File: config.mk
export PLATFORM = ihp-sg13g2
export DESIGN_NAME = lfsr_seq_ctrl
export DESIGN_NICKNAME = d
export VERILOG_FILES = /design/src/rtl/lfsr_pkg.sv /design/src/rtl/lfsr_core.sv /design/src/rtl/lfsr_seq_ctrl.sv
export SDC_FILE = /design/constraint.sdc
export NUM_CORES = 1
export LEC_CHECK = 0
export BUFFER_PORTS_ARGS = -buffer_cell sg13g2_buf_1
export CAP_MARGIN = 25
export CORE_MARGIN = 20
export CORE_UTILIZATION = 49
export DETAILED_ROUTE_END_ITERATION = 16
export MAX_ROUTING_LAYER = Metal4
export PLACE_DENSITY = 0.76
export SYNTH_ARGS = -nofsm -noshare
export SYNTH_HDL_FRONTEND = slang
export SYNTH_SLANG_ARGS = --single-unit
File: constraint.sdc
create_clock -name clk -period 1.1 [get_ports clk]
set_input_delay 0 -clock clk [delete_from_list [all_inputs] [get_ports clk]]
set_output_delay 0 -clock clk [all_outputs]
set_load 0.05 [all_outputs]
File: src/rtl/lfsr_pkg.sv
// Shared definitions for the LFSR sequencer: FSM state encoding and
// default width / tap constants.
package lfsr_pkg;

  localparam int unsigned LFSR_WIDTH_DEF = 4;
  localparam int unsigned LFSR_CNTW_DEF  = 8;
  // x^4 + x^3 + 1: maximal length (period 15) for the default width
  localparam logic [LFSR_WIDTH_DEF-1:0] LFSR_TAPS_DEF = 4'b1100;

  typedef enum logic [1:0] {
    ST_IDLE = 2'd0,
    ST_LOAD = 2'd1,
    ST_RUN  = 2'd2,
    ST_DONE = 2'd3
  } lfsr_state_t;

endpackage

File: src/rtl/lfsr_core.sv
// WIDTH-bit Fibonacci LFSR register with load and shift enables.
// Ports:
//   clk, rst       clock, async active-high reset (q -> 0)
//   load, seed     load seed into q (has priority over shift)
//   shift          advance one step: q <= {q[WIDTH-2:0], ^(q & TAPS)}
//   q              current register value
//   q_next_c       combinational value q would take on a shift
module lfsr_core
  import lfsr_pkg::*;
#(
  parameter int unsigned      WIDTH = LFSR_WIDTH_DEF,
  parameter logic [WIDTH-1:0] TAPS  = WIDTH'(LFSR_TAPS_DEF)
) (
  input  logic             clk,
  input  logic             rst,
  input  logic             load,
  input  logic             shift,
  input  logic [WIDTH-1:0] seed,
  output logic [WIDTH-1:0] q,
  output logic [WIDTH-1:0] q_next_c
);

  // Next value: shift left, feedback enters at bit 0
  assign q_next_c = {q[WIDTH-2:0], ^(q & TAPS)};

  always_ff @(posedge clk or posedge rst) begin
    if (rst) begin
      q <= '0;
    end else if (load) begin
      q <= seed;
    end else if (shift) begin
      q <= q_next_c;
    end
  end

endmodule

File: src/rtl/lfsr_seq_ctrl.sv
// LFSR run sequencer: captures a seed/step count on start, loads the LFSR,
// shifts for a fixed number of steps (or until stop in free-run mode) and
// reports completion, zero-seed error and period detection.
// Ports:
//   clk, rst                 clock, async active-high reset
//   start, seed, steps,      run request and its parameters (sampled in IDLE)
//   free_run
//   stop                     abort / terminate a run (honoured in RUN only)
//   q, bit_out               LFSR state and its MSB
//   busy                     high in LOAD and RUN
//   done                     one-cycle pulse in DONE
//   seed_err                 captured seed was zero (held until next start)
//   period_hit               pulse after a shift that returns q to the seed
//   step_cnt                 shifts performed, saturating
module lfsr_seq_ctrl
  import lfsr_pkg::*;
#(
  parameter int unsigned      WIDTH = LFSR_WIDTH_DEF,
  parameter logic [WIDTH-1:0] TAPS  = WIDTH'(LFSR_TAPS_DEF),
  parameter int unsigned      CNTW  = LFSR_CNTW_DEF
) (
  input  logic             clk,
  input  logic             rst,
  input  logic             start,
  input  logic [WIDTH-1:0] seed,
  input  logic [CNTW-1:0]  steps,
  input  logic             free_run,
  input  logic             stop,
  output logic [WIDTH-1:0] q,
  output logic             bit_out,
  output logic             busy,
  output logic             done,
  output logic             seed_err,
  output logic             period_hit,
  output logic [CNTW-1:0]  step_cnt
);

  lfsr_state_t      state, state_nxt;
  logic [WIDTH-1:0] seed_r;
  logic [CNTW-1:0]  steps_r;
  logic             free_run_r;

  logic             accept_c;
  logic             load_en_c;
  logic             shift_en_c;
  logic             seed_zero_c;
  logic [CNTW-1:0]  steps_last_c;
  logic [WIDTH-1:0] q_next_c;

  lfsr_core #(
    .WIDTH (WIDTH),
    .TAPS  (TAPS)
  ) u_core (
    .clk      (clk),
    .rst      (rst),
    .load     (load_en_c),
    .shift    (shift_en_c),
    .seed     (seed_r),
    .q        (q),
    .q_next_c (q_next_c)
  );

  assign bit_out      = q[WIDTH-1];
  assign seed_zero_c  = (seed_r == '0);
  // step_cnt value at which the upcoming shift is the final one
  assign steps_last_c = steps_r - CNTW'(1);

  // State register
  always_ff @(posedge clk or posedge rst) begin
    if (rst) begin
      state <= ST_IDLE;
    end else begin
      state <= state_nxt;
    end
  end

  // Next-state and datapath enables
  always_comb begin
    state_nxt  = state;
    accept_c   = 1'b0;
    load_en_c  = 1'b0;
    shift_en_c = 1'b0;
    case (state)
      ST_IDLE: begin
        if (start) begin
          accept_c  = 1'b1;
          state_nxt = ST_LOAD;
        end
      end
      ST_LOAD: begin
        load_en_c = 1'b1;
        if (seed_zero_c || (steps_r == '0 && !free_run_r)) begin
          state_nxt = ST_DONE;
        end else begin
          state_nxt = ST_RUN;
        end
      end
      ST_RUN: begin
        // stop wins over a coinciding final shift
        if (stop) begin
          state_nxt = ST_DONE;
        end else begin
          shift_en_c = 1'b1;
          if (!free_run_r && step_cnt == steps_last_c) begin
            state_nxt = ST_DONE;
          end
        end
      end
      ST_DONE: begin
        state_nxt = ST_IDLE;
      end
      default: begin
        state_nxt = ST_IDLE;
      end
    endcase
  end

  // Captured run parameters, counter and status flags
  always_ff @(posedge clk or posedge rst) begin
    if (rst) begin
      seed_r     <= '0;
      steps_r    <= '0;
      free_run_r <= 1'b0;
      step_cnt   <= '0;
      busy       <= 1'b0;
      done       <= 1'b0;
      seed_err   <= 1'b0;
      period_hit <= 1'b0;
    end else begin
      busy       <= (state_nxt == ST_LOAD) || (state_nxt == ST_RUN);
      done       <= (state_nxt == ST_DONE);
      period_hit <= shift_en_c && (q_next_c == seed_r);

      if (accept_c) begin
        seed_r     <= seed;
        steps_r    <= steps;
        free_run_r <= free_run;
        seed_err   <= 1'b0;
      end

      if (load_en_c) begin
        step_cnt <= '0;
        seed_err <= seed_zero_c;
      end else if (shift_en_c && step_cnt != '1) begin
        step_cnt <= step_cnt + CNTW'(1);
      end
    end
  end

endmodule

File: ihp-sg13g2_excerpts/config.mk
# Some lines of ihp-sg13g2/config.mk
# The design's config.mk overrides what is set with ?=.
export DONT_USE_CELLS += \
sg13g2_lgcp_1 \
sg13g2_sighold \
sg13g2_slgcp_1 \
sg13g2_dfrbp_2
export CORE_MARGIN ?= 17.5
export PLACE_DENSITY ?= 0.65
export MIN_ROUTING_LAYER    ?= Metal2
export MAX_ROUTING_LAYER    ?= Metal5
File: ihp-sg13g2_excerpts/tech.lef
# Some lines of ihp-sg13g2/lef/sg13g2_tech.lef
LAYER Metal1
  TYPE ROUTING ;
  DIRECTION HORIZONTAL ;
  PITCH 0.42 ;
  WIDTH 0.16 ;
END Metal1
LAYER Metal2
  TYPE ROUTING ;
  DIRECTION VERTICAL ;
  PITCH 0.48 ;
  WIDTH 0.20 ;
END Metal2
LAYER Metal3
  TYPE ROUTING ;
  DIRECTION HORIZONTAL ;
  PITCH 0.42 ;
  WIDTH 0.20 ;
END Metal3
LAYER Metal4
  TYPE ROUTING ;
  DIRECTION VERTICAL ;
  PITCH 0.48 ;
  WIDTH 0.20 ;
END Metal4
LAYER Metal5
  TYPE ROUTING ;
  DIRECTION HORIZONTAL ;
  PITCH 0.42 ;
  WIDTH 0.20 ;
END Metal5
# Some lines of ihp-sg13g2/lef/sg13g2_stdcell.lef
SITE CoreSite
  CLASS CORE ;
  SIZE 0.48 BY 3.78 ;
END CoreSite
File: ihp-sg13g2_excerpts/setRC.tcl
# Some lines of ihp-sg13g2/setRC.tcl
# Resistance in kohm and capacitance in pF, per um of wire. Final timing uses extracted values instead.
set_layer_rc -layer Metal2 -resistance 2.53519E-03 -capacitance 1.69121E-04
set_layer_rc -layer Metal3 -resistance 1.54329E-03 -capacitance 1.82832E-04
set_layer_rc -layer Metal4 -resistance 6.31424E-04 -capacitance 1.66454E-04
set_layer_rc -layer Metal5 -resistance 6.84051E-04 -capacitance 8.57431E-05
set_wire_rc -signal -resistance 2.07259E-03 -capacitance 1.73072E-04
set_wire_rc -clock -resistance 2.48603E-03 -capacitance 1.44812E-04
File: ihp-sg13g2_excerpts/cells.lib
/* Parts of the Liberty data used for synthesis and timing (excerpt, values as in the source). It
   holds, for a selection of cell families, the type with the most instances after synthesis (run
   1). It also covers part of the worst setup path after synthesis (run 1). Delay tables are given
   for some arcs of that path, cut to the rows and columns near its slews and loads. Where several
   tables fit an arc's edges, the slowest sets its delay; tables that set no delay on this path are
   left out. Other cells, attributes and tables are omitted. */
/* ihp-sg13g2/lib/sg13g2_stdcell_typ_1p20V_25C.lib */
library (sg13g2_stdcell_typ_1p20V_25C) {
  delay_model : table_lookup;
  capacitive_load_unit (1,pf);
  leakage_power_unit : "1pW";
  time_unit : "1ns";
  voltage_unit : "1V";
  nom_temperature : 25;
  nom_voltage : 1.2;
  operating_conditions (sg13g2_stdcell_typ_1p20V_25C) {
    process : 1;
    temperature : 25;
    voltage : 1.2;
  }
  lu_table_template (TIMING_DELAY_7x7ds1) {
    variable_1 : input_net_transition;
    variable_2 : total_output_net_capacitance;
  }
  cell (sg13g2_a21oi_2) {
    area : 14.5152;
    pin (Y) {
      direction : "output";
      function : "!((A1*A2)+B1)";
      max_capacitance : 0.6;
      timing () {
        related_pin : "A1";
        timing_sense : negative_unate;
        timing_type : combinational;
        cell_fall (TIMING_DELAY_7x7ds1) {
          index_1 ("0.0966, 0.174, 0.3294");
          index_2 ("0.001, 0.0468, 0.078");
          values ( \
            "0.0637239, 0.17566, 0.240317", \
            "0.0806653, 0.212489, 0.280869", \
            "0.103948, 0.270867, 0.350547" \
          );
        }
      }
    }
    pin (A1) {
      direction : "input";
      capacitance : 0.00581304;
      rise_capacitance : 0.00575811;
      fall_capacitance : 0.00586796;
    }
    pin (A2) {
      direction : "input";
      capacitance : 0.00608028;
      rise_capacitance : 0.00617136;
      fall_capacitance : 0.0059892;
    }
    pin (B1) {
      direction : "input";
      capacitance : 0.00564011;
      rise_capacitance : 0.00578165;
      fall_capacitance : 0.00549856;
    }
  }
  cell (sg13g2_dfrbpq_1) {
    area : 48.9888;
    cell_leakage_power : 510.516;
    pin (Q) {
      direction : "output";
      function : "IQ";
      max_capacitance : 0.3;
    }
    pin (CLK) {
      direction : "input";
      capacitance : 0.00276968;
      rise_capacitance : 0.00296935;
      fall_capacitance : 0.00253673;
    }
    pin (D) {
      direction : "input";
      capacitance : 0.00141962;
      rise_capacitance : 0.00140953;
      fall_capacitance : 0.00142972;
    }
    pin (RESET_B) {
      direction : "input";
      capacitance : 0.00508666;
      rise_capacitance : 0.00509659;
      fall_capacitance : 0.00507838;
    }
    ff (IQ,IQN) {
      clear : "RESET_B'";
      clocked_on : "CLK";
      next_state : "D";
    }
  }
  cell (sg13g2_mux2_1) {
    area : 18.144;
    cell_leakage_power : 246.339;
    pin (X) {
      direction : "output";
      function : "(!S*A0)+(S*A1)";
      max_capacitance : 0.3;
      timing () {
        related_pin : "A1";
        timing_sense : positive_unate;
        timing_type : combinational;
        cell_fall (TIMING_DELAY_7x7ds1) {
          index_1 ("0.0186, 0.0966");
          index_2 ("0.001, 0.0234");
          values ( \
            "0.0969935, 0.171768", \
            "0.128675, 0.204437" \
          );
        }
      }
    }
    pin (A0) {
      direction : "input";
      capacitance : 0.00278055;
      rise_capacitance : 0.00282301;
      fall_capacitance : 0.00273808;
    }
    pin (A1) {
      direction : "input";
      capacitance : 0.00288461;
      rise_capacitance : 0.0029269;
      fall_capacitance : 0.00284232;
    }
    pin (S) {
      direction : "input";
      capacitance : 0.00505031;
      rise_capacitance : 0.00509659;
      fall_capacitance : 0.00500403;
    }
  }
  cell (sg13g2_nor2_1) {
    area : 7.2576;
    cell_leakage_power : 82.9235;
    pin (Y) {
      direction : "output";
      function : "!(A+B)";
      max_capacitance : 0.3;
    }
    pin (A) {
      direction : "input";
      capacitance : 0.00304068;
      rise_capacitance : 0.00301218;
      fall_capacitance : 0.00306918;
    }
    pin (B) {
      direction : "input";
      capacitance : 0.00291906;
      rise_capacitance : 0.00299277;
      fall_capacitance : 0.00284534;
    }
  }
  cell (sg13g2_nor4_1) {
    area : 10.8864;
    pin (Y) {
      direction : "output";
      function : "!(A+B+C+D)";
      max_capacitance : 0.3;
      timing () {
        related_pin : "C";
        timing_sense : negative_unate;
        timing_type : combinational;
        cell_rise (TIMING_DELAY_7x7ds1) {
          index_1 ("0.0186, 0.0966");
          index_2 ("0.001, 0.0234");
          values ( \
            "0.0976314, 0.364548", \
            "0.121566, 0.390387" \
          );
        }
      }
    }
    pin (A) {
      direction : "input";
      capacitance : 0.00298675;
      rise_capacitance : 0.0029524;
      fall_capacitance : 0.00302109;
    }
    pin (B) {
      direction : "input";
      capacitance : 0.003003;
      rise_capacitance : 0.00299387;
      fall_capacitance : 0.00301212;
    }
    pin (C) {
      direction : "input";
      capacitance : 0.00297233;
      rise_capacitance : 0.00298617;
      fall_capacitance : 0.00295848;
    }
    pin (D) {
      direction : "input";
      capacitance : 0.00283259;
      rise_capacitance : 0.00292446;
      fall_capacitance : 0.00274073;
    }
  }
  cell (sg13g2_o21ai_1) {
    area : 9.072;
    pin (Y) {
      direction : "output";
      function : "!((A1+A2)*B1)";
      max_capacitance : 0.3;
      timing () {
        related_pin : "A2";
        timing_sense : negative_unate;
        timing_type : combinational;
        cell_rise (TIMING_DELAY_7x7ds1) {
          index_1 ("0.0186, 0.0966");
          index_2 ("0.001, 0.0234, 0.039");
          values ( \
            "0.0584838, 0.216364, 0.323736", \
            "0.0878974, 0.251992, 0.359716" \
          );
        }
      }
    }
    pin (A1) {
      direction : "input";
      capacitance : 0.00337155;
      rise_capacitance : 0.00346418;
      fall_capacitance : 0.00327892;
    }
    pin (A2) {
      direction : "input";
      capacitance : 0.0033406;
      rise_capacitance : 0.00352754;
      fall_capacitance : 0.00315366;
    }
    pin (B1) {
      direction : "input";
      capacitance : 0.00320963;
      rise_capacitance : 0.00329962;
      fall_capacitance : 0.00311964;
    }
  }
  cell (sg13g2_xnor2_1) {
    area : 14.5152;
    cell_leakage_power : 194.767;
    pin (Y) {
      direction : "output";
      function : "!(A^B)";
      max_capacitance : 0.3;
      timing () {
        related_pin : "A";
        timing_sense : positive_unate;
        timing_type : combinational;
        when : "B";
        cell_rise (TIMING_DELAY_7x7ds1) {
          index_1 ("0.174, 0.3294");
          index_2 ("0.001, 0.0234");
          values ( \
            "0.125105, 0.195179", \
            "0.155739, 0.228027" \
          );
        }
      }
    }
    pin (A) {
      direction : "input";
      capacitance : 0.00562179;
      rise_capacitance : 0.00565498;
      fall_capacitance : 0.0055886;
    }
    pin (B) {
      direction : "input";
      capacitance : 0.00508831;
      rise_capacitance : 0.00510961;
      fall_capacitance : 0.00506701;
    }
  }
}
Word-level counts from Yosys, hierarchy flattened. Index checks and enable logic that the tools add are counted.

Eq/ne operators: 9. $add $sub $neg: 2. Reductions and logical operators: 14. Mux-type cells: 16.

Operator list (number): 2-to-1 mux 8 bit (2); adder 8 x 1 -> 8 bit (second input constant) (1); equality test 2 bit (second input constant) (4); equality test 8 bit (1); zero test 8 bit (1); 2-to-1 mux 1 bit (8); 2-to-1 mux 4 bit (2); != test 8 bit (second input constant) (1); case mux 2 bit (4 select lines) (1); subtractor 8 x 1 -> 8 bit (second input constant) (1); 2-to-1 mux 2 bit (3); nonzero test 2 bit (3); equality test 2 x 1 -> 1 bit (second input constant) (2); equality test 4 bit (1); logical AND 1 bit (4); zero test 4 bit (1); parity 4 bit (1); zero test 2 bit (1); logical OR 1 bit (2); zero test 1 bit (1).

Register bits after elaboration: 31. Bits of input ports: 17. Word-level logic and storage cells: 51.

Logic depth before layout (Yosys ltp). Gate-level depths: netlist (run 1).

Depth after elaboration: 8. Depth in mapped cells: 6. Mapped depth without buffers: 6.

By module. A second synthesis (run 1) with hierarchy kept.

Cell total of the unflattened synthesis: 163. Area, all modules: 2952.0 µm².

By module, submodules not included: lfsr_seq_ctrl (times used 1, seq. area each 1322.7 µm², cells each 140, area an instance 2574.6 µm²); lfsr_core (times used 1, seq. area each 196.0 µm², cells each 23, area an instance 377.4 µm²).

Least setup slack after synthesis (run 1). Ideal clock, no wire load.

Path type: register -> register. Start point: register step_cnt[3]. End point: register done. Arrival: 1.187 ns. Buffers on the path: 0. Data required time: 0.972 ns. Cell stages (with the launch flop): 7. Setup time: 0.128 ns. Setup slack: -0.215 ns. Period minus slack after synthesis: 1.315 ns. Cells stage by stage: dfrbpq_1 -> xnor2_1 -> mux2_1 -> mux2_1 -> nor4_1 -> a21oi_2 -> o21ai_1.

Longest elaborated chain between the ends: 6.

RTL lines: from (decl) (line lfsr_seq_ctrl.sv:35) `output logic [CNTW-1:0] step_cnt`; from (signal assigned) (line lfsr_seq_ctrl.sv:145) `step_cnt <= step_cnt + CNTW'(1);`; equality test 8 bit (line lfsr_seq_ctrl.sv:104) `if (!free_run_r && step_cnt == steps_last_c) begin`; logical AND 1 bit (line lfsr_seq_ctrl.sv:104); 2-to-1 mux 2 bit (line lfsr_seq_ctrl.sv:104); 2-to-1 mux 2 bit (line lfsr_seq_ctrl.sv:100) `if (stop) begin`; case mux 2 bit (4 select lines) (line lfsr_seq_ctrl.sv:83) `case (state)`; equality test 2 bit (line lfsr_seq_ctrl.sv:131) `done <= (state_nxt == ST_DONE);`; to (signal assigned) (line lfsr_seq_ctrl.sv:131); to (decl) (line lfsr_seq_ctrl.sv:32) `output logic done,`.

No other way between the ends. A chain may end at the register's enable or synchronous reset.

Worst setup path in the final report (run 1).
Start point: register steps_r[3]. End point: register done.

Longest elaborated chain between the ends: 7.

RTL lines: from (decl) (line lfsr_seq_ctrl.sv:40) `logic [CNTW-1:0] steps_r;`; from (signal assigned) (line lfsr_seq_ctrl.sv:136) `steps_r <= steps;`; subtractor 8 x 1 -> 8 bit (line lfsr_seq_ctrl.sv:66) `assign steps_last_c = steps_r - CNTW'(1);`; equality test 8 bit (line lfsr_seq_ctrl.sv:104); logical AND 1 bit (line lfsr_seq_ctrl.sv:104); 2-to-1 mux 2 bit (line lfsr_seq_ctrl.sv:104); 2-to-1 mux 2 bit (line lfsr_seq_ctrl.sv:100); case mux 2 bit (4 select lines) * (line lfsr_seq_ctrl.sv:83); equality test 2 bit * (line lfsr_seq_ctrl.sv:131).

Every way passes the cells marked *; elsewhere a longest branch is shown, timed or not.

Use of the excerpt's cells after synthesis (run 1).
Instances and area: dfrbpq_1 (number 31, area of all instances 1518.7 µm²); mux2_1 (number 19, area of all instances 344.7 µm²); nor2_1 (number 13, area of all instances 94.3 µm²); xnor2_1 (number 9, area of all instances 130.6 µm²); o21ai_1 (number 9, area of all instances 81.6 µm²); nor4_1 (number 2, area of all instances 21.8 µm²); a21oi_2 (number 1, area of all instances 14.5 µm²); types not in the excerpt (21) (number 63, area of all instances 653.1 µm²); all cells (number 147, area of all instances 2859.5 µm²).

Worst setup path after synthesis (run 1), arc by arc. Ideal clock, no wire load.

Path type: register -> register. Clock arrival at the launching flip-flop: 0.0000 ns.

Arcs: dfrbpq_1 (timing arc CLK->Q, edges rise->rise, input transition 0.0000 ns, fanout 6, load 0.0700 pF, cell delay 0.3422 ns, arrival at the output 0.3422 ns); xnor2_1 (timing arc A->Y, edges rise->rise, input transition 0.2900 ns, fanout 2, load 0.0082 pF, cell delay 0.1711 ns, arrival at the output 0.5132 ns); mux2_1 (timing arc S->X, edges rise->fall, input transition 0.1254 ns, fanout 1, load 0.0028 pF, cell delay 0.1853 ns, arrival at the output 0.6986 ns); mux2_1 (timing arc A1->X, edges fall->fall, input transition 0.0356 ns, fanout 1, load 0.0030 pF, cell delay 0.1105 ns, arrival at the output 0.8090 ns); nor4_1 (timing arc C->Y, edges fall->rise, input transition 0.0359 ns, fanout 2, load 0.0087 pF, cell delay 0.1954 ns, arrival at the output 1.0044 ns); a21oi_2 (timing arc A1->Y, edges rise->fall, input transition 0.2092 ns, fanout 2, load 0.0063 pF, cell delay 0.1021 ns, arrival at the output 1.1066 ns); o21ai_1 (timing arc A2->Y, edges fall->rise, input transition 0.0693 ns, fanout 1, load 0.0014 pF, cell delay 0.0806 ns, arrival at the output 1.1871 ns).

Arrival: 1.1871 ns. Data required time: 0.9717 ns. Setup slack: -0.2154 ns.

==> results of run 1 <==
[cells in the final DEF (no fill, tap or decap), drive strengths merged]
cell type     n
nor2b         5
a22oi         1
nor4          3
xor2          4
and4          2
xnor2         9
nor3          4
nand3         7
nor2         13
dfrbpq       31
or4           2
or3           4
nand2b        5
mux2         21
inv           7
nand4         1
buf          78
a221oi        2
a21oi         7
dlygate4sd3  14
nand2         7
o21ai         9
or2           1
[what timing repair did]
action	in CTS	in global routing
setup buffers	1	4
endpoints found under the hold margin	13	1
gates resized for setup	3	6
endpoints found under the setup margin	4	6
pin swaps	1	12
hold buffers	13	1
[flip-flops by register name, indices dropped and copies added, names as in the netlist]
signal      count
state           2
seed_r          4
steps_r         8
period_hit      1
busy            1
seed_err        1
done            1
u_core.q        4
step_cnt        8
free_run_r      1
[worst min-delay path: cells and delay by family]
kind	cells	cell delay (ps)
simple gates	3	180
buf+inv	1	50
[Yosys cell counts, types with 2 or more instances]
| cell | number | area (um2) |
|---|---|---|
| a21oi_1 | 6 | 54.4 |
| dfrbpq_1 | 31 | 1520 |
| nor2_1 | 13 | 94.3 |
| xor2_1 | 4 | 58.1 |
| inv_1 | 6 | 32.7 |
| nand2b_1 | 4 | 36.3 |
| nor3_1 | 4 | 36.3 |
| a221oi_1 | 2 | 29.0 |
| nor4_1 | 2 | 21.8 |
| or4_2 | 2 | 32.7 |
| nand2_1 | 7 | 50.8 |
| nand3_1 | 7 | 63.5 |
| mux2_1 | 19 | 345 |
| or3_1 | 2 | 25.4 |
| buf_1 | 3 | 21.8 |
| xnor2_1 | 9 | 131 |
| or3_2 | 2 | 29.0 |
| nor2b_1 | 5 | 45.4 |
| mux2_2 | 2 | 39.9 |
| o21ai_1 | 9 | 81.6 |
[cells by family after synthesis]
kind of cell / Yosys count / share of synthesized area, %
buf+inv: 9 / 1.90
flops: 31 / 53.1
xor+xnor: 13 / 6.60
mux: 21 / 13.5
simple gates: 54 / 18.3
compound gates: 19 / 6.66
[layout make-up]
cell class,count,area [um2],share of cell area [%]
multi-input cells,107,1310,34.7
clock inverters,1,5.44,0.144
inverters,6,32.7,0.867
flip-flops and latches,31,1540,40.8
repair buffers,77,711,18.9
clock buffers,15,174,4.62
[routing by layer]
layer / GRT usage (%) / vias to the layer above / share of wire (%)
Metal3: 9.19 / 39 / 41
Metal1: - / 722 / -
Metal2: 17.1 / 644 / 56
Metal5: - / - / 0
Metal4: 0.174 / 0 / 3.1
[power groups by stage]
stage / combinational, mW / sequential, mW / clock [mW]
3_5_place_dp: 1.56 / 2.41 / 0
3_3_place_gp: 1.50 / 2.40 / 0
6_report: 1.66 / 2.41 / 0.655
4_1_cts: 1.63 / 2.40 / 0.654
2_1_floorplan: 0.895 / 2.63 / 0
5_1_grt: 1.80 / 2.45 / 0.721
[stage by stage]
| stage | setup WS [ps] | total power [mW] |
|---|---|---|
| floorplan | -79.1 | 3.53 |
| global placement | -51.4 | 3.90 |
| detailed placement | -135 | 3.97 |
| CTS | -138 | 4.69 |
| global route | -281 | 4.97 |
| finish | -175 | 4.73 |
[worst paths after layout]
check	startpoint	to	slack (ps)	depth (start not counted)
worst max-delay path	steps_r[3]$_DFFE_PP0P_	done$_DFF_PP0_	-170	7
worst min-delay path	start	seed_err$_DFFE_PP0P_	40	4
worst max register to register	steps_r[3]$_DFFE_PP0P_	done$_DFF_PP0_	-170	7
worst min register to register	seed_err$_DFFE_PP0P_	seed_err$_DFFE_PP0P_	310	2
max in group asynchronous	rst	steps_r[4]$_DFFE_PP0P_	660	3
min in group asynchronous	rst	seed_r[2]$_DFFE_PP0P_	140	2
==> metrics.yaml, run 1 <==
run_status: "finished with violations"
violations: "setup timing"
crit_chain: "buf_1 > or4_2 > or3_2 > xor2_1 > o21ai_1 > a21oi_2 > o21ai_1"
max_freq_mhz: 784
num_rows: 19
ctsLongestPathBuffers: 2
die_y_um: 116
power.switching_mw: 1.44
wl_mm: 5.99
numClockSinks: 31
overflow: 0
cp.buffers_inverters: 1
clockPowerShare_pct: 13.9
dr.pass1.iters: 4
cpLargestDelayFamily: "simple AND/OR/NAND/NOR gates"
metal3RoutedLength_mm: 2.45
place.detailed.hpwl_mm: 4.44
skew_ps: 7.85
tapCellCount: 0
io_buffer_count: 33
yosys_warnings: 1
grt_pass1_vias: 1404
ys_seq_area_share_pct: 53.1
timing.final.crit_share_pct: 116
drv_fanout: 0
syn-cell-area_um2: 2860
syn_area_per_cell_um2: 19.5
drc: 0
grt_setup_unrepaired: "true"
ys_types: 28
layout-drive-gt1-share_pct: 16.0
ios: 34
detail-route-antenna-nets: 0
powerDensity_nw_per_um2: 1260
start_util_pct: 52.5
worstMarginPinSlew_ps: 268
finish.utilization_pct: 69.2
worstPathArrival_ps: 1360
final_cell_area_um2: 3770
leakagePower_nw: 130
dieArea_um2: 13500
cpMostUsedCell: "o21ai_1"
hp-class: "primary input to flop"
ir_worst_vdd_v: 0.00487
die_x_um: 116
setup_slack_ps: -175
fill_cells: 253
htree_levels: 3
drt-initial-drc-count: 91
place_area_um2: 3290
fin_cells: 237
vias_per_cell: 5.93
setup_viol: 4
internal_power_mw: 3.29
coreArea_um2: 5450
grt_usage_pct: 8.85
wl_metal4_um: 186
syn-num-nets: 164
wl_per_cell_um: 25.3
clk_pin_slew_worst_paths_ps: 40
slowest_stage: "or4_2"
cts_tree: "built"
synthFlopType: "dfrbpq_1"
maxSlewViolCount: 0
maxSlewHeadroom_pct: 89.3
startpoint_type: "flop"
diodes: 0
critPathMaxFanout: 3
fin_tns_setup_ps: -507
grt_pass1_wl_mm: 9.38
synthToLayoutAreaGrowth_pct: 31.8
dr_total_vias: 1405
grt_antenna_before_repair: 0
hold_viol: 0
place.gp.congestion: 0.622
slowest_delay_ps: 250
p_comb_share_pct: 35.2
hold_slack_ps: 36.7
numCtsBuffers: 9
clk_latency_ps: 220
cap_viol_max_count: 0
dp_cells: 202
clock-root-buffer: "buf_4"
p_seq_share_pct: 51.0
period_needed_ps: 1270
ys_seq_elements: 31
synthCells: 147
crit_type: "flop to flop"
crit_required_ps: 1190
worst_setup_path_end_kind: "flop"
wl_metal2_mm: 3.36
nets: 249
grt_max_degree: 9
swShare_pct: 30.4
Note: power is estimated with default switching activity, not from simulation.
==> inputs of run 2 (changes only) <==
--- a/config.mk
+++ b/config.mk
@@ -12,6 +12,7 @@
 export DETAILED_ROUTE_END_ITERATION = 16
 export MAX_ROUTING_LAYER = Metal4
 export PLACE_DENSITY = 0.76
+export SKIP_CTS_REPAIR_TIMING = 1
 export SYNTH_ARGS = -nofsm -noshare
 export SYNTH_HDL_FRONTEND = slang
 export SYNTH_SLANG_ARGS = --single-unit
==> metrics.yaml, run 2 (synthesis gave the netlist of run 1 again) <==
hp-class: "primary input to flop"
r2r_end: "done$_DFF_PP0_"
hold_viol: 0  # unchanged
crit_type: "flop to flop"
violations: "setup timing"
grt_usage_pct: 8.26  # -0.59 points
grt_use_metal3_pct: 8.70  # -0.49 points
nets: 246  # -1.2%
clk_pin_slew_worst_paths_ps: 40  # about the same
dr.pass1.iters: 4  # unchanged
place_area_um2: 3290  # unchanged
wl_per_cell_um: 25.4  # +0.37%
overflow: 0  # unchanged
worstMarginPinSlew_ps: 272  # +3.33 ps
clock-root-buffer: "buf_4"
hold_start: "start"
hold_slack_ps: 36.8  # +0.142 ps
final_cell_mix: "60 x buf_1, 22 x dfrbpq_1, 19 x mux2_1, 14 x dlygate4sd3_1, 13 x nor2_1"
period_needed_ps: 1230  # -40.0 ps
reg2reg_slack_ps: -130  # +40 ps
num_rows: 19  # unchanged
tapCellCount: 0  # unchanged
ff2ff_path_depth: 7  # unchanged
dr_total_vias: 1367  # -2.7%
clk_latency_ps: 220  # about the same
drv_fanout: 0  # unchanged
cts_tree: "built"
grt_max_degree: 9  # unchanged
coreArea_um2: 5450  # unchanged
hold-path-cell-count: 4  # unchanged
skew_ps: 8.53  # +0.678 ps
pre_cts_slack_ps: -135  # unchanged
run_status: "finished with violations"
globalRoute.busiestLayer: "Metal2"
place.gp.congestion: 0.622  # unchanged
dp_cells: 202  # unchanged
setup_viol: 4  # unchanged
startpoint: "steps_r[2]$_DFFE_PP0P_"
largest_registers: "step_cnt (8), steps_r (8)"
grt_pass1_vias: 1337  # -4.8%
r2r_start: "steps_r[2]$_DFFE_PP0P_"
dieArea_um2: 13500  # unchanged
final_cell_area_um2: 3730  # -1.0%
cpMostUsedCell: "mux2_1"
max_freq_mhz: 810  # +3.2%
synthToLayoutAreaGrowth_pct: 30.5
ctsLongestPathBuffers: 2  # unchanged
fin_cells: 234  # -1.3%
layout-drive-gt1-share_pct: 15.8  # -0.22 points
final_common_cell: "buf_1"
ios: 34  # unchanged
numClockSinks: 31  # unchanged
slowest_stage: "or3_2"
grt_setup_unrepaired: "true"
powerDensity_nw_per_um2: 1250  # about the same
grt_pass1_wl_mm: 8.81  # -6.1%
numCtsBuffers: 9  # unchanged
place.detailed.hpwl_mm: 4.44  # unchanged
leakagePower_nw: 134  # +2.7%
die_x_um: 116  # unchanged
critPathMaxFanout: 3  # unchanged
worstPathArrival_ps: 1320  # -40 ps
crit_required_ps: 1180  # about the same
maxSlewHeadroom_pct: 89.2  # -0.13 points
fin_tns_setup_ps: -385  # +122 ps
slowest_delay_ps: 190  # -60 ps
grt_antenna_before_repair: 0  # unchanged
finalPower_mw: 4.68  # -1.0%
startpoint_type: "flop"
cap_viol_max_count: 0  # unchanged
wl_mm: 5.94  # -0.90%
timing.final.crit_share_pct: 112  # -3.6 points
crit_chain: "buf_2 > or3_2 > mux2_1 > mux2_1 > nor4_2 > a21oi_2 > o21ai_1"
htree_levels: 3  # unchanged
grtUsagemetal4_pct: 0  # -0.17 points
die_y_um: 116  # unchanged
vias_per_cell: 5.84  # -1.5%
diodes: 0  # unchanged
io_buffer_count: 33  # unchanged
drt-initial-drc-count: 74  # -19%
finish.utilization_pct: 68.5  # -0.70 points
drc: 0  # unchanged
metal2_usage_pct: 15.9  # -1.1 points
worst_setup_path_end_kind: "flop"
ir_worst_vdd_v: 0.00774  # +59%
setup_slack_ps: -135  # +40.0 ps
start_util_pct: 52.5  # unchanged
detail-route-antenna-nets: 0  # unchanged
maxSlewViolCount: 0  # unchanged
hold-path-endpoint: "seed_err$_DFFE_PP0P_"
## run 2: cell count changes in the layout (fill, tap and decap cells not counted), sizes merged
| cell | delta |
|---|---|
| buf | -3 |
## run 2: final cells by class
cell class	instances	area [um2]
fillers	245	1720
inverters	6	32.7
flip-flops and latches	31	1530
clock inverters	1	5.44
clock buffers	15	174
multi-input cells	107	1310
repair buffers	74	675
## run 2: report_power, final
group | internal, mW | switching, mW
Combinational | 0.747 | 0.875
Sequential | 2.15 | 0.258
Clock | 0.363 | 0.293
## run 2: critical path: cells and delay by family (launching register included)
kind            cells  cell delay, ps
compound gates      2             210
flops               1             180
simple gates        2             360
mux                 2             270
buf+inv             1              80
## run 2: routing by layer
layer | wire length (um) | vias up
Metal1 | - | 713
Metal2 | 3280 | 611
Metal3 | 2440 | 43
Metal4 | 221 | 0
Metal5 | 0 | -
## run 2: how the worst max path moves through the flow
stage                         endpoint  slack (ps)  depth (start not counted)
CTS                     done$_DFF_PP0_        -150                          7
floorplan           state[0]$_DFF_PP0_         -80                          6
global route            done$_DFF_PP0_        -210                          7
finish                  done$_DFF_PP0_        -130                          7
global placement    state[0]$_DFF_PP0_         -50                          7
detailed placement      done$_DFF_PP0_        -130                          7
==> inputs of run 3 (changes only) <==
--- a/config.mk
+++ b/config.mk
@@ -7,12 +7,16 @@
 export LEC_CHECK = 0
 export BUFFER_PORTS_ARGS = -buffer_cell sg13g2_buf_1
 export CAP_MARGIN = 25
+export CELL_PAD_IN_SITES_DETAIL_PLACEMENT = 1
+export CELL_PAD_IN_SITES_GLOBAL_PLACEMENT = 1
 export CORE_MARGIN = 20
-export CORE_UTILIZATION = 49
+export CORE_UTILIZATION = 40
 export DETAILED_ROUTE_END_ITERATION = 16
 export MAX_ROUTING_LAYER = Metal4
-export PLACE_DENSITY = 0.76
+export PLACE_DENSITY_LB_ADDON = 0.1
+export SETUP_SLACK_MARGIN = 0.1
 export SKIP_CTS_REPAIR_TIMING = 1
+export SLEW_MARGIN = 20
 export SYNTH_ARGS = -nofsm -noshare
 export SYNTH_HDL_FRONTEND = slang
 export SYNTH_SLANG_ARGS = --single-unit
==> metrics.yaml, run 3 (synthesis gave the netlist of run 1 again) <==
final_cell_mix: "72 x buf_1, 21 x dfrbpq_1, 19 x mux2_1, 13 x dlygate4sd3_1"
grt_setup_unrepaired: "true"
hold_viol: 0  # unchanged
setup_slack_ps: -154  # -18.8 ps
timing.final.crit_share_pct: 114  # +1.7 points
maxSlewViolCount: 0  # unchanged
dieArea_um2: 15500  # +15%
start_util_pct: 42.9  # -9.6 points
grt_usage_pct: 7.96  # -0.29 points
leakagePower_nw: 176  # +31%
crit_type: "flop to flop"
max_freq_mhz: 798  # -1.5%
worstPathArrival_ps: 1340  # +20 ps
power.switching_mw: 1.46  # +2.6%
num_rows: 21  # +2
io_buffer_count: 33  # unchanged
layout-drive-gt1-share_pct: 17.2  # +1.4 points
final_cell_area_um2: 3820  # +2.3%
die_y_um: 125  # +7.0%
grt_max_degree: 9  # unchanged
fin_cells: 244  # +4.3%
grt_pass1_vias: 1484  # +11%
dr_total_vias: 1382  # +1.1%
worst_setup_path_end_kind: "flop"
pre_cts_slack_ps: -144  # -9.15 ps
ios: 34  # unchanged
setup_viol: 6  # +2
clk_pin_slew_worst_paths_ps: 40  # about the same
overflow: 0  # unchanged
place_area_um2: 3340  # +1.5%
die_x_um: 125  # +7.0%
internal_power_mw: 3.29  # +1.0%
p_comb_share_pct: 35.5  # +0.9 points
wl_per_cell_um: 26.0  # +2.5%
largest_registers: "step_cnt (8), steps_r (8)"
period_needed_ps: 1250  # +18.8 ps
clock-root-buffer: "buf_4"
final_common_cell: "buf_1"
htree_levels: 3  # unchanged
numCtsBuffers: 9  # unchanged
numClockSinks: 31  # unchanged
critPathMaxFanout: 3  # unchanged
swShare_pct: 30.8  # +0.33 points
cts_tree: "built"
crit_required_ps: 1190  # about the same
wl_mm: 6.35  # +6.9%
worstMarginPinSlew_ps: 275  # +3.50 ps
cap_viol_max_count: 0  # unchanged
violations: "setup timing"
vias_per_cell: 5.66  # -3.0%
ir_worst_vdd_v: 0.00963  # +24%
ctsLongestPathBuffers: 2  # unchanged
detail-route-antenna-nets: 0  # unchanged
skew_ps: 5.10  # -3.43 ps
dp_cells: 207  # +2.5%
tapCellCount: 0  # unchanged
run_status: "finished with violations"
drc: 0  # unchanged
maxSlewHeadroom_pct: 89.0  # -0.14 points
drt-initial-drc-count: 46  # -38%
hp-class: "primary input to flop"
nets: 256  # +4.1%
place.detailed.hpwl_mm: 4.83  # +8.7%
synthToLayoutAreaGrowth_pct: 33.5
p_seq_share_pct: 50.8  # -0.6 points
drv_fanout: 0  # unchanged
grt_antenna_before_repair: 0  # unchanged
powerDensity_nw_per_um2: 1240  # -0.84%
dr.pass1.iters: 4  # unchanged
clockPowerShare_pct: 13.7  # -0.3 points
clk_latency_ps: 220  # about the same
startpoint_type: "flop"
diodes: 0  # unchanged
finish.utilization_pct: 57.3  # -11 points
coreArea_um2: 6670  # +22%
place.gp.congestion: 0.604  # -2.9%
grt_pass1_wl_mm: 9.88  # +12%
-- run 3: changes by cell type in the layout (fill, tap and decap cells not counted), sizes merged --
| cell | change |
|---|---|
| dlygate4sd3 | -1 |
| buf | +11 |
-- run 3: power by group through the flow --
stage / logic [mW] / clock network, mW / registers, mW
global route: 1.84 / 0.710 / 2.46
floorplan: 0.897 / 0 / 2.64
detailed placement: 1.59 / 0 / 2.43
finish: 1.69 / 0.652 / 2.41
CTS: 1.61 / 0.663 / 2.42
global placement: 1.54 / 0 / 2.42
-- run 3: stage by stage --
step	hold slack (ps)	total power [mW]	TNS (ps)
2_1_floorplan	95.6	3.53	-213
3_3_place_gp	157	3.96	-180
3_5_place_dp	164	4.03	-348
4_1_cts	-73.7	4.69	-420
5_1_grt	30.5	5.02	-1090
6_report	35.4	4.75	-577
-- run 3: final cells by class --
type                            instances  area [um2]
Fill cell                             446        2850
Sequential cell                        31        1540
Multi-Input combinational cell        107        1330
Timing Repair Buffer                   84         737
Clock buffer                           15         174
Inverter                                6        32.7
Clock inverter                          1        5.44
-- run 3: critical path, cell delays in order, from the launching register on --
cell and delay [ps]:
dfrbpq_2 180, or4_2 250, or3_2 190, or4_2 220
o21ai_1 150, nor2_1 90, o21ai_1 40
-- run 3: path summary, 6_finish.rpt --
path / slack, ps / endpoint / from / cells past startpoint
min reg2reg: 300 / seed_err$_DFFE_PP0P_ / seed_err$_DFFE_PP0P_ / 2
max in group asynchronous: 610 / seed_r[2]$_DFFE_PP0P_ / rst / 4
max reg2reg: -150 / state[0]$_DFF_PP0_ / steps_r[3]$_DFFE_PP0P_ / 6
min: 40 / state[0]$_DFF_PP0_ / stop / 3
min in group asynchronous: 90 / steps_r[5]$_DFFE_PP0P_ / rst / 2
max: -150 / state[0]$_DFF_PP0_ / steps_r[3]$_DFFE_PP0P_ / 6
-- run 3: metal layers --
metal | vias up | GRT usage, % | wire length, um
Metal4 | 0 | 0 | 21
Metal5 | - | - | 0
Metal3 | 6 | 8.67 | 2640
Metal2 | 643 | 15.0 | 3690
Metal1 | 733 | - | -
